### src/rtl/rgb_frame_reader.sv
`default_nettype none
// ============================================================================
// rgb_frame_reader: raster readback of G/R/B planes into a packed RGB stream.
// Optional: CFA_READER_CLIP_EN adds clipMax channel saturation.    Rev 1.0
// ============================================================================
module rgb_frame_reader #(
   parameter int addressBitWidth = 17,
   parameter int rowBitWidth     = 11,
   parameter int colBitWidth     = 11,
   parameter int dataBitWidth    = 12
) (
   input  logic                          clk,
   input  logic                          rst,
   input  logic                          start,
   input  logic signed [rowBitWidth-1:0] rowMax,
   input  logic signed [colBitWidth-1:0] colMax,
`ifdef CFA_READER_CLIP_EN
   input  logic [dataBitWidth-1:0]       clipMax,
`endif
   output logic [addressBitWidth-1:0]    readAddress,
   output logic                          readEnable,
   input  logic [dataBitWidth-1:0]       greenRead,
   input  logic [dataBitWidth-1:0]       redRead,
   input  logic [dataBitWidth-1:0]       blueRead,
   output logic [3*dataBitWidth-1:0]     pixelOut,
   output logic                          pixelValid,
   input  logic                          pixelReady,
   output logic                          sof,
   output logic                          eol,
   output logic                          eof,
   output logic                          busy,
   output logic                          done
);

   typedef enum logic [1:0] {
      S_IDLE   = 2'd0,
      S_RUN    = 2'd1,
      S_DRAIN  = 2'd2,
      S_FINISH = 2'd3
   } state_t;

   localparam int EW = 3*dataBitWidth + 3;

   state_t                     state_q, state_d;
   logic [rowBitWidth-1:0]     row_q, row_d, row_max_q, row_max_d;
   logic [colBitWidth-1:0]     col_q, col_d, col_max_q, col_max_d;
   logic [addressBitWidth-1:0] addr_q, addr_d;
   logic                       infl_q, infl_d;
   logic [2:0]                 infl_mark_q, infl_mark_d;
   logic [EW-1:0]              fifo_q [2];
   logic [EW-1:0]              fifo_d [2];
   logic                       wr_ptr_q, wr_ptr_d, rd_ptr_q, rd_ptr_d;
   logic [1:0]                 count_q, count_d;
   logic                       pop;
   logic [2:0]                 outstanding;
   logic [dataBitWidth-1:0]    red_c, green_c, blue_c;

`ifdef CFA_READER_CLIP_EN
   logic [dataBitWidth-1:0]    clip_q, clip_d;

   always_comb begin
      red_c   = (redRead   > clip_q) ? clip_q : redRead;
      green_c = (greenRead > clip_q) ? clip_q : greenRead;
      blue_c  = (blueRead  > clip_q) ? clip_q : blueRead;
   end
`else
   always_comb begin
      red_c   = redRead;
      green_c = greenRead;
      blue_c  = blueRead;
   end
`endif

   always_comb begin
      state_d     = state_q;
      row_d       = row_q;
      col_d       = col_q;
      row_max_d   = row_max_q;
      col_max_d   = col_max_q;
      addr_d      = addr_q;
      infl_d      = 1'b0;
      infl_mark_d = infl_mark_q;
      fifo_d      = fifo_q;
      wr_ptr_d    = wr_ptr_q;
      rd_ptr_d    = rd_ptr_q;
      readEnable  = 1'b0;
`ifdef CFA_READER_CLIP_EN
      clip_d      = clip_q;
`endif
      pop         = (count_q != 2'd0) && pixelReady;
      // Credits count the pop of this cycle so a full-rate stream never stalls.
      outstanding = {1'b0, count_q} + {2'b00, infl_q} - {2'b00, pop};

      if (infl_q) begin
         fifo_d[wr_ptr_q] = {red_c, green_c, blue_c, infl_mark_q};
         wr_ptr_d         = ~wr_ptr_q;
      end
      if (pop) begin
         rd_ptr_d = ~rd_ptr_q;
      end
      count_d = count_q + {1'b0, infl_q} - {1'b0, pop};

      case (state_q)
         S_IDLE: begin
            if (start) begin
               if (!rowMax[rowBitWidth-1] && !colMax[colBitWidth-1]) begin
                  state_d   = S_RUN;
                  row_max_d = $unsigned(rowMax);
                  col_max_d = $unsigned(colMax);
                  row_d     = '0;
                  col_d     = '0;
                  addr_d    = '0;
`ifdef CFA_READER_CLIP_EN
                  clip_d    = clipMax;
`endif
               end else begin
                  state_d = S_FINISH;
               end
            end
         end
         S_RUN: begin
            if (outstanding < 3'd2) begin
               readEnable  = 1'b1;
               infl_d      = 1'b1;
               infl_mark_d = {(row_q == '0) && (col_q == '0),
                              col_q == col_max_q,
                              (row_q == row_max_q) && (col_q == col_max_q)};
               addr_d      = addr_q + 1'b1;
               if (col_q == col_max_q) begin
                  col_d = '0;
                  row_d = row_q + 1'b1;
                  if (row_q == row_max_q) begin
                     state_d = S_DRAIN;
                  end
               end else begin
                  col_d = col_q + 1'b1;
               end
            end
         end
         S_DRAIN: begin
            if (count_d == 2'd0) begin
               state_d = S_FINISH;
            end
         end
         default: begin
            state_d = S_IDLE;
         end
      endcase
   end

   always_ff @(posedge clk or negedge rst) begin
      if (!rst) begin
         state_q     <= S_IDLE;
         row_q       <= '0;
         col_q       <= '0;
         row_max_q   <= '0;
         col_max_q   <= '0;
         addr_q      <= '0;
         infl_q      <= 1'b0;
         infl_mark_q <= '0;
         fifo_q[0]   <= '0;
         fifo_q[1]   <= '0;
         wr_ptr_q    <= 1'b0;
         rd_ptr_q    <= 1'b0;
         count_q     <= '0;
`ifdef CFA_READER_CLIP_EN
         clip_q      <= '0;
`endif
      end else begin
         state_q     <= state_d;
         row_q       <= row_d;
         col_q       <= col_d;
         row_max_q   <= row_max_d;
         col_max_q   <= col_max_d;
         addr_q      <= addr_d;
         infl_q      <= infl_d;
         infl_mark_q <= infl_mark_d;
         fifo_q      <= fifo_d;
         wr_ptr_q    <= wr_ptr_d;
         rd_ptr_q    <= rd_ptr_d;
         count_q     <= count_d;
`ifdef CFA_READER_CLIP_EN
         clip_q      <= clip_d;
`endif
      end
   end

   assign readAddress                = addr_q;
   assign pixelValid                 = (count_q != 2'd0);
   assign {pixelOut, sof, eol, eof}  = fifo_q[rd_ptr_q];
   assign busy                       = (state_q == S_RUN) || (state_q == S_DRAIN);
   assign done                       = (state_q == S_FINISH);

endmodule
`default_nettype wire

### config.mk
export PLATFORM = asap7
export DESIGN_NAME = rgb_frame_reader
export DESIGN_NICKNAME = d
export VERILOG_FILES = /design/src/rtl/rgb_frame_reader.sv
export SDC_FILE = /design/constraint.sdc
export NUM_CORES = 1
export LEC_CHECK = 0
export BUFFER_PORTS_ARGS = -buffer_cell BUFx2_ASAP7_75t_R
export CAP_MARGIN = 20
export CORE_ASPECT_RATIO = 1.25
export CORE_UTILIZATION = 45
export CORNER = TC
export CTS_BUF_LIST = BUFx2_ASAP7_75t_R
export CTS_CLUSTER_SIZE = 28
export DETAILED_ROUTE_END_ITERATION = 10
export GPL_TIMING_DRIVEN = 0
export PLACE_DENSITY = 0.71
export SYNTH_ARGS = -nofsm -noshare
export SYNTH_HDL_FRONTEND = slang
export SYNTH_SLANG_ARGS = --single-unit
### constraint.sdc
# times in ps, capacitances in fF
create_clock -name clk -period 618 [get_ports clk]
set_input_delay 0 -clock clk [delete_from_list [all_inputs] [get_ports clk]]
set_output_delay 0 -clock clk [all_outputs]
set_load 2 [all_outputs]
==> results of run 1 <==
-- state kept, by name (all words and copies together), names as in the netlist, 3 cells and up --
register	cells
fifo_q	78
row_max_q	11
row_q	11
col_max_q	11
readAddress	17
infl_mark_q	3
col_q	11
-- tightest hold or removal path, delay by kind of cell --
kind | cells | cell delay (ps)
compound gates | 1 | 6
buf+inv | 6 | 101
simple gates | 1 | 10
-- through the flow --
step / worst slack, ps / util (%) / std cells
floorplan: 310 / - / 950
global placement: 280 / 52.9 / 1203
detailed placement: 280 / 53.2 / 1205
CTS: 244 / 61.2 / 1483
global route: 228 / 63.8 / 1577
finish: 249 / 63.8 / 1577
-- cell type report --
| class | instances | area (um^2) |
|---|---|---|
| buffer | 49 | 3.70 |
| clock buffer | 19 | 1.39 |
| clock inverter | 11 | 0.773 |
| fill | 1227 | 92.2 |
| inverter | 86 | 3.76 |
| multi-input combinational | 517 | 51.7 |
| sequential | 149 | 56.5 |
| tap | 132 | 3.85 |
| tie | 149 | 6.52 |
| timing repair buffer | 465 | 34.7 |
-- final timing paths --
check	to	from	slack, ps	cells after the start
min in group asynchronous	fifo_q[52]$_DFFE_PN0P_	rst	22	6
hold / removal	row_max_q[2]$_DFFE_PN0P_	rowMax[2]	12	8
setup / recovery	readEnable	count_q[0]$_DFF_PN0_	249	6
setup reg to reg	readAddress[12]$_DFFE_PN0P_	state_q[0]$_DFFE_PN0P_	272	8
hold reg to reg	fifo_q[41]$_DFFE_PN0P_	fifo_q[41]$_DFFE_PN0P_	58	1
max in group asynchronous	row_q[10]$_DFFE_PN0P_	rst	457	7
-- layout by cell type, fill, tap and decap left out, types with 7 or more instances in the layout --
master and n:
BUFx2 525, DFFASRHQNx1 149, TIEHIx1 149, NOR2x1 89
AO21x1 88, INVx1 86, NAND2x1 79, OA21x2 63
OAI21x1 35, OR3x1 19, OR4x1 17, AND3x1 17
AND2x2 14, AND4x1 14, XOR2x2 13, XNOR2x2 13
AOI21x1 10, OA211x2 8, OR2x2 8, OR5x1 7
-- power breakdown --
group	total, mW	leakage (nW)	switching [mW]	internal [mW]
sequential	0.513	24.5	0.0988	0.414
clock	0.138	2.09	0.101	0.0370
combinational	0.859	87.4	0.411	0.448
-- per-layer routing --
layer  share of wire (%)  routed length, um
M2                    33                903
M6                     0                  0
M5                   2.9                 79
M3                    55               1530
M4                   9.1                253
M7                     0                  0
-- logic make-up (layout without fill, tap and decap cells) --
family                    Yosys count  count (layout)  share of synthesized area (%)
other                               1             149                         0.0378
xor gates and xnor gates           26              26                           3.61
and+or+nand+nor                   270             270                           21.2
buffers and inverters             135             630                           6.45
DFF                               149             149                           48.8
AOI/OAI and AO/OA                 221             221                           19.9
==> run_results.csv, run 1 <==
group,metric,value,unit
sta,max_freq,2710,MHz
cts,cts_buffers,17,
floorplanning,die_area,326,um^2
sta,hold_viol,0,
sta,whs,11.9,ps
yosys,syn_area,116,um^2
global_route,m2_usage,20.5,%
cts,root_buffer,"BUFx2",
placement,gp_congestion,0.538,
sta,fin_crit,369,ps
critical_path,critPathSlowestCell,"DFFASRHQNx1",
yosys,synthArstFlopShare,100,%
pwr,p_total,1.51,mW
placement,dp_hpwl,1710,um
yosys,synth_common_cells,"DFFASRHQNx1, NOR2x1, AO21x1, INVx1, NAND2x1",
yosys,yosys.cell_count.top_type,"DFFASRHQNx1",
yosys,synthCells,802,
sta,setup_violations,0,
floorplanning,fp.dieW,16.3,um
cts,insertion_delay,86,ps
route,dr.pass1.iters,3,
route,drc,0,
cts,clock_sinks,149,
sta,fin_crit_sh,59.8,%
floorplanning,die_h,19.9,um
placement,place_area,136,um^2
layout,diodes,0,
critical_path,path_class,"register to primary output",
sta,tightest_slew,177,ps
global_route,first_global_vias,8999,
sta,rsz0062_at_grt,"false",
critical_path,worst-path-max-fanout,11,
placement,io_buffers,121,
route,viasPerCell,6.19,
yosys,netlist.area_leader.share,48.8,%
route,wl_per_cell,1.76,um
sta,drv_slew,0,
sta,tns,0,ps
yosys,ys_ff_latch,149,
hold_path,hold_path.class,"primary input to register",
pwr,p_per_area,9270,nW/um^2
critical_path,crit_family,"buffers and inverters",
yosys,ys_seq_area_share,48.8,%
layout,drive_gt1_share,46.1,%
critical_path,critPathLaunchType,"register",
yosys,synth_cell_types,30,
critical_path,required,618,ps
yosys,yosys.area.top_type,"DFFASRHQNx1",
global_route,groute.usage.overall,10.1,%
route,ant_nets,0,
pwr,vdd_drop_max,2740,uV
cts,postCtsSetupBuffers,0,
job,maxCapViolCount,0,
global_route,grt_first_pass_wirelength,4240,um
pwr,power_leakage,114,nW
floorplanning,core,255,um^2
route,drt-total-wl,2770,um
layout,design_area,163,um^2
global_route,grt_max_degree,60,
global_route,grt.overflow.total,0,
layout,final_net_count,1496,
floorplanning,io_pins,122,
cts,clk_pin_slew,37,ps
cts,cts_tree,"built",
cts,htreeDepth,4,
cts,ctsResizeCount,0,
yosys,synth.area.top_cells,"DFFASRHQNx1, NOR2x1, AO21x1",
cts,hold_buffers,248,
layout,syn2layout_area_growth,40.8,%
floorplanning,start_util,45.4,%
critical_path,crit_arrival,369,ps
sta,skew,9.00,ps
global_route,grtUsagem3,23.0,%
yosys,synthFlopType,"DFFASRHQNx1",
critical_path,worstSetupEndpointType,"primary output",
route,dr_total_vias,9757,
critical_path,path_cells,"OA21x2, OA21x2, NAND2x1, INVx1, BUFx2, BUFx2",
global_route,use_m4,2.27,%
yosys,yosysWarnings,1,
global_route,busiest_layer,"M3",
floorplanning,placementRows,66,
yosys,syn_area_per_cell,0.144,um^2
sta,slew_headroom,44.7,%
critical_path,max_stage_delay,84,ps
route,initialDrtViolationCount,185,
critical_path,crit_buf_inv,3,
cts,clk_path_buf_depth,2,
outcome,status,"completed",
No activity file was read; power rests on OpenSTA's default activity.
==> run 2, diff against run 1 <==
- clock period: 618 -> 340 ps (I/O delays scaled with it)
==> run_results.csv, run 2 (synthesis gave the netlist of run 1 again) <==
group,metric,value,unit
outcome,status,"completed",
floorplanning,die_area,326,um^2
route,wl_m3,1520,um
cts,clock_sinks,149,
critical_path,path_cells,"BUFx3, INVx2, NAND2x1, OAI21x1, BUFx2, BUFx2, AOI21x1, OAI21x1",
layout,top_register,"fifo_q",
route,initialDrtViolationCount,171,
placement,gp_congestion,0.538,
sta,max_freq,3010,MHz
critical_path,worst-path-max-fanout,10,
cts,cts_tree,"built",
sta,whs,11.1,ps
layout,diodes,0,
critical_path,crit_arrival,397,ps
layout,final_cell_mix,"BUFx2, DFFASRHQNx1, TIEHIx1",
route,m2_length,909,um
critical_path,max_stage_delay,63,ps
route,wl_per_cell,1.74,um
sta,skew,9.18,ps
cts,insertion_delay,87,ps
cts,root_buffer,"BUFx2",
job,maxCapViolCount,0,
pwr,p_per_area,16900,nW/um^2
floorplanning,placementRows,66,
sta,tightest_slew,175,ps
floorplanning,fp.dieW,16.3,um
global_route,grt_first_pass_wirelength,4240,um
sta,fin_crit,332,ps
critical_path,required,405,ps
placement,dp_hpwl,1710,um
hold_path,hold_start,"rowMax[2]",
layout,finalNonFillerCells,1579,
critical_path,reg2reg_slack,8,ps
floorplanning,start_util,45.4,%
layout,final_net_count,1498,
critical_path,worst_r2r_path_depth,8,
critical_path,regToRegEndpoint,"readAddress[12]$_DFFE_PN0P_",
placement,placed_cells,1205,
route,viasPerCell,6.21,
route,dr_wl_m4,245,um
sta,fin_crit_sh,97.7,%
layout,final_common_cell,"BUFx2",
critical_path,critPathLaunchType,"register",
cts,htreeDepth,4,
critical_path,r2r_start,"state_q[0]$_DFFE_PN0P_",
sta,slew_headroom,45.3,%
global_route,first_global_vias,9018,
floorplanning,core,255,um^2
layout,largest_reg_flops,78,
sta,setup_ws,7.91,ps
global_route,grt_max_degree,60,
route,ant_nets,0,
critical_path,crit_buf_inv,4,
floorplanning,die_h,19.9,um
placement,io_buffers,121,
critical_path,crit_family,"buffers and inverters",
critical_path,worstSetupEndpointType,"register",
hold_path,hold_end,"row_max_q[2]$_DFFE_PN0P_",
sta,rsz0062_at_grt,"true",
cts,clk_path_buf_depth,2,
sta,hold_viol,0,
route,dr.pass1.iters,5,
sta,setup_violations,0,
route,drc,0,
critical_path,critPathSlowestCell,"DFFASRHQNx1",
hold_path,hold_path_depth,8,
pwr,power_leakage,114,nW
floorplanning,io_pins,122,
global_route,grt.overflow.total,0,
hold_path,hold_path.class,"primary input to register",
route,dr_total_vias,9811,
cts,clk_pin_slew,41,ps
placement,place_ws,2.33,ps
layout,drive_gt1_share,46.4,%
sta,drv_slew,0,
layout,syn2layout_area_growth,41.0,%
cts,cts_buffers,17,
sta,tns,0,ps
route,drt-total-wl,2760,um
global_route,groute.usage.overall,10.1,%
critical_path,path_class,"register to register",
pwr,vdd_drop_max,4860,uV
==> run 2: what timing repair did <==
item / in CTS / in global routing
hold endpoints to repair: 249 / 49
gates resized for setup: 4 / 1
endpoints found under the setup margin: 3 / 4
setup buffers: 2 / 0
hold buffers: 248 / 95
==> run 2: metrics by stage <==
| stage | instance area (um^2) | power (mW) | util (%) |
|---|---|---|---|
| floorplan | 122 | 2.01 | - |
| detailed placement | 136 | 2.31 | 53.2 |
| CTS | 156 | 2.70 | 61.3 |
| global route | 163 | 2.86 | 64.0 |
| finish | 163 | 2.75 | 64.0 |
| global placement | 135 | 2.30 | 52.9 |
==> run 2: routing by layer <==
layer | up-vias | GRT usage (%) | share of wire [%]
M1 | 3785 | - | -
M2 | 5381 | 20.5 | 33
M3 | 564 | 23.0 | 55
M4 | 81 | 2.27 | 8.9
M5 | 0 | 2.95 | 2.9
M6 | 0 | 0 | 0
M7 | - | 0 | 0
==> run 2: cell type report <==
type / count / area [um^2]
buffer: 48 / 3.67
clock buffer: 19 / 1.39
inverter: 86 / 3.79
timing repair buffer: 468 / 34.9
clock inverter: 11 / 0.773
fill: 1233 / 91.9
tap: 132 / 3.85
multi-input combinational: 517 / 51.7
sequential: 149 / 56.5
tie: 149 / 6.52
==> run 2: worst min-delay path, stage by stage <==
cell and delay [ps]:
BUFx2 15, BUFx2 17, BUFx2 17, BUFx2 18
NAND2x1 10, BUFx2 18, OAI21x1 6, BUFx2 17
==> run 2: worst max path at each step <==
stage                                from                     endpoint  cells after the start
2_1_floorplan  readAddress[3]$_DFFE_PN0P_  readAddress[11]$_DFFE_PN0P_                      6
3_3_place_gp       state_q[0]$_DFFE_PN0P_  readAddress[11]$_DFFE_PN0P_                      8
3_5_place_dp       state_q[0]$_DFFE_PN0P_  readAddress[11]$_DFFE_PN0P_                      8
4_1_cts              count_q[0]$_DFF_PN0_                   readEnable                      6
5_1_grt            state_q[0]$_DFFE_PN0P_  readAddress[11]$_DFFE_PN0P_                      8
6_report           state_q[0]$_DFFE_PN0P_  readAddress[12]$_DFFE_PN0P_                      8
==> run 2: where the power goes <==
part,leakage (nW),internal (mW),switching (mW)
combinational,87.9,0.819,0.753
clock,2.09,0.0673,0.184
sequential,24.5,0.752,0.177
total,114,1.64,1.11
==> run 3, diff against run 2 <==
- PLACE_DENSITY: 0.71 -> 0.68
==> run_results.csv, run 3 (synthesis gave the netlist of run 1 again) <==
group,metric,value,unit
placement,dp_hpwl,1730,um
hold_path,hold_start,"colMax[10]",
pwr,power_leakage,116,nW
critical_path,worst_r2r_path_depth,6,
hold_path,hold_path.class,"primary input to register",
route,dr_total_vias,9883,
floorplanning,die_area,326,um^2
route,wl_per_cell,1.74,um
sta,setup_ws,8.96,ps
critical_path,reg2reg_slack,9,ps
route,dr_wl_m4,233,um
cts,clock_sinks,149,
sta,hold_viol,0,
outcome,status,"completed",
critical_path,critPathLaunchType,"register",
floorplanning,fp.dieW,16.3,um
floorplanning,placementRows,66,
global_route,groute.usage.overall,9.91,%
layout,final_net_count,1502,
cts,cts_tree,"built",
cts,htreeDepth,4,
placement,gp_congestion,0.544,
pwr,p_per_area,16900,nW/um^2
sta,tns,0,ps
critical_path,regToRegEndpoint,"readAddress[11]$_DFFE_PN0P_",
route,viasPerCell,6.24,
pwr,vdd_drop_max,4430,uV
layout,finalNonFillerCells,1585,
global_route,first_global_vias,8854,
cts,clk_path_buf_depth,2,
floorplanning,core,255,um^2
sta,tightest_slew,94.8,ps
sta,setup_violations,0,
layout,postLayoutCoreUtil,64.4,%
critical_path,max_stage_delay,87,ps
layout,final_cell_mix,"BUFx2, DFFASRHQNx1, TIEHIx1",
layout,diodes,0,
placement,io_buffers,121,
sta,fin_crit_sh,97.4,%
global_route,grt_first_pass_wirelength,4180,um
global_route,grt_max_degree,55,
route,dr.pass1.iters,4,
layout,largest_reg_flops,78,
floorplanning,start_util,45.4,%
global_route,grt.overflow.total,0,
critical_path,path_class,"register to register",
layout,design_area,164,um^2
floorplanning,die_h,19.9,um
critical_path,worst-path-max-fanout,6,
critical_path,r2r_start,"readAddress[0]$_DFFE_PN0P_",
layout,drive_gt1_share,46.7,%
route,ant_nets,0,
critical_path,critPathMostFrequentCell,"OR4x1",
route,top_layer,"M5",
hold_path,hold_end,"readAddress[8]$_DFFE_PN0P_",
sta,max_freq,3020,MHz
route,initialDrtViolationCount,165,
placement,place_ws,2.64,ps
cts,insertion_delay,88,ps
critical_path,crit_arrival,399,ps
cts,root_buffer,"BUFx2",
job,maxCapViolCount,0,
sta,rsz0062_at_grt,"false",
route,m2_length,944,um
sta,slew_headroom,70.4,%
sta,fin_crit,331,ps
route,wl_m3,1530,um
cts,clk_pin_slew,44,ps
critical_path,critPathSlowestCell,"DFFASRHQNx1",
layout,syn2layout_area_growth,41.9,%
placement,place_area,136,um^2
sta,skew,9.48,ps
layout,final_common_cell,"BUFx2",
floorplanning,io_pins,122,
critical_path,path_cells,"OR5x1, OR2x2, BUFx6f, OR4x1, OR4x1, AOI21x1",
hold_path,hold_path_depth,7,
layout,top_register,"fifo_q",
route,drt-total-wl,2760,um
critical_path,worstSetupEndpointType,"register",
placement,placed_cells,1206,
critical_path,required,408,ps
cts,cts_buffers,17,
sta,drv_slew,0,
route,drc,0,
run 3: repair_timing:
action,4_1_cts,5_1_grt
hold endpoints to repair,207,56
hold buffers,249,96
gates resized for setup,4,5
setup buffers,1,2
setup endpoints to repair,3,20
run 3: worst max-delay path by stage:
stage | startpoint | end | slack, ps | cells past startpoint
2_1_floorplan | readAddress[3]$_DFFE_PN0P_ | readAddress[11]$_DFFE_PN0P_ | 32 | 6
3_3_place_gp | state_q[0]$_DFFE_PN0P_ | readAddress[11]$_DFFE_PN0P_ | 1 | 8
3_5_place_dp | state_q[0]$_DFFE_PN0P_ | readAddress[11]$_DFFE_PN0P_ | 3 | 8
4_1_cts | state_q[0]$_DFFE_PN0P_ | readAddress[11]$_DFFE_PN0P_ | -6 | 8
5_1_grt | readAddress[0]$_DFFE_PN0P_ | readAddress[11]$_DFFE_PN0P_ | 0.7 | 6
6_report | readAddress[0]$_DFFE_PN0P_ | readAddress[11]$_DFFE_PN0P_ | 9 | 6
run 3: critical path: cells and delay by family, from the launching register on:
kind	cells	cell delay, ps
buffers and inverters	1	20
AO/OA/AOI/OAI	1	13
flip-flops	1	87
AND/OR/NAND/NOR	4	189
run 3: metal layers:
| metal | up-vias | GRT usage (%) |
|---|---|---|
| M7 | - | 0 |
| M6 | 0 | 0 |
| M5 | 0 | 2.18 |
| M4 | 78 | 2.60 |
| M3 | 553 | 22.8 |
| M2 | 5457 | 20.2 |
| M1 | 3795 | - |
run 3: layout make-up:
class                           instances  area, um^2
Buffer                                 48        3.70
Clock buffer                           17        1.24
Clock inverter                         15        1.12
Fill cell                            1275        90.9
Inverter                               86        3.81
Multi-Input combinational cell        517        51.8
Sequential cell                       149        56.5
Tap cell                              132        3.85
Tie cell                              149        6.52
Timing Repair Buffer                  472        35.6
run 3: power by group:
part,internal [mW],switching (mW)
Sequential,0.751,0.178
Clock,0.0676,0.198
Combinational,0.823,0.754
Total,1.64,1.13
run 3: stage by stage:
stage	hold WS (ps)	power, mW
2_1_floorplan	-21.2	2.01
3_3_place_gp	25.3	2.30
5_1_grt	0.178	2.87
4_1_cts	-73.7	2.72
6_report	5.67	2.77
3_5_place_dp	-0.440	2.31
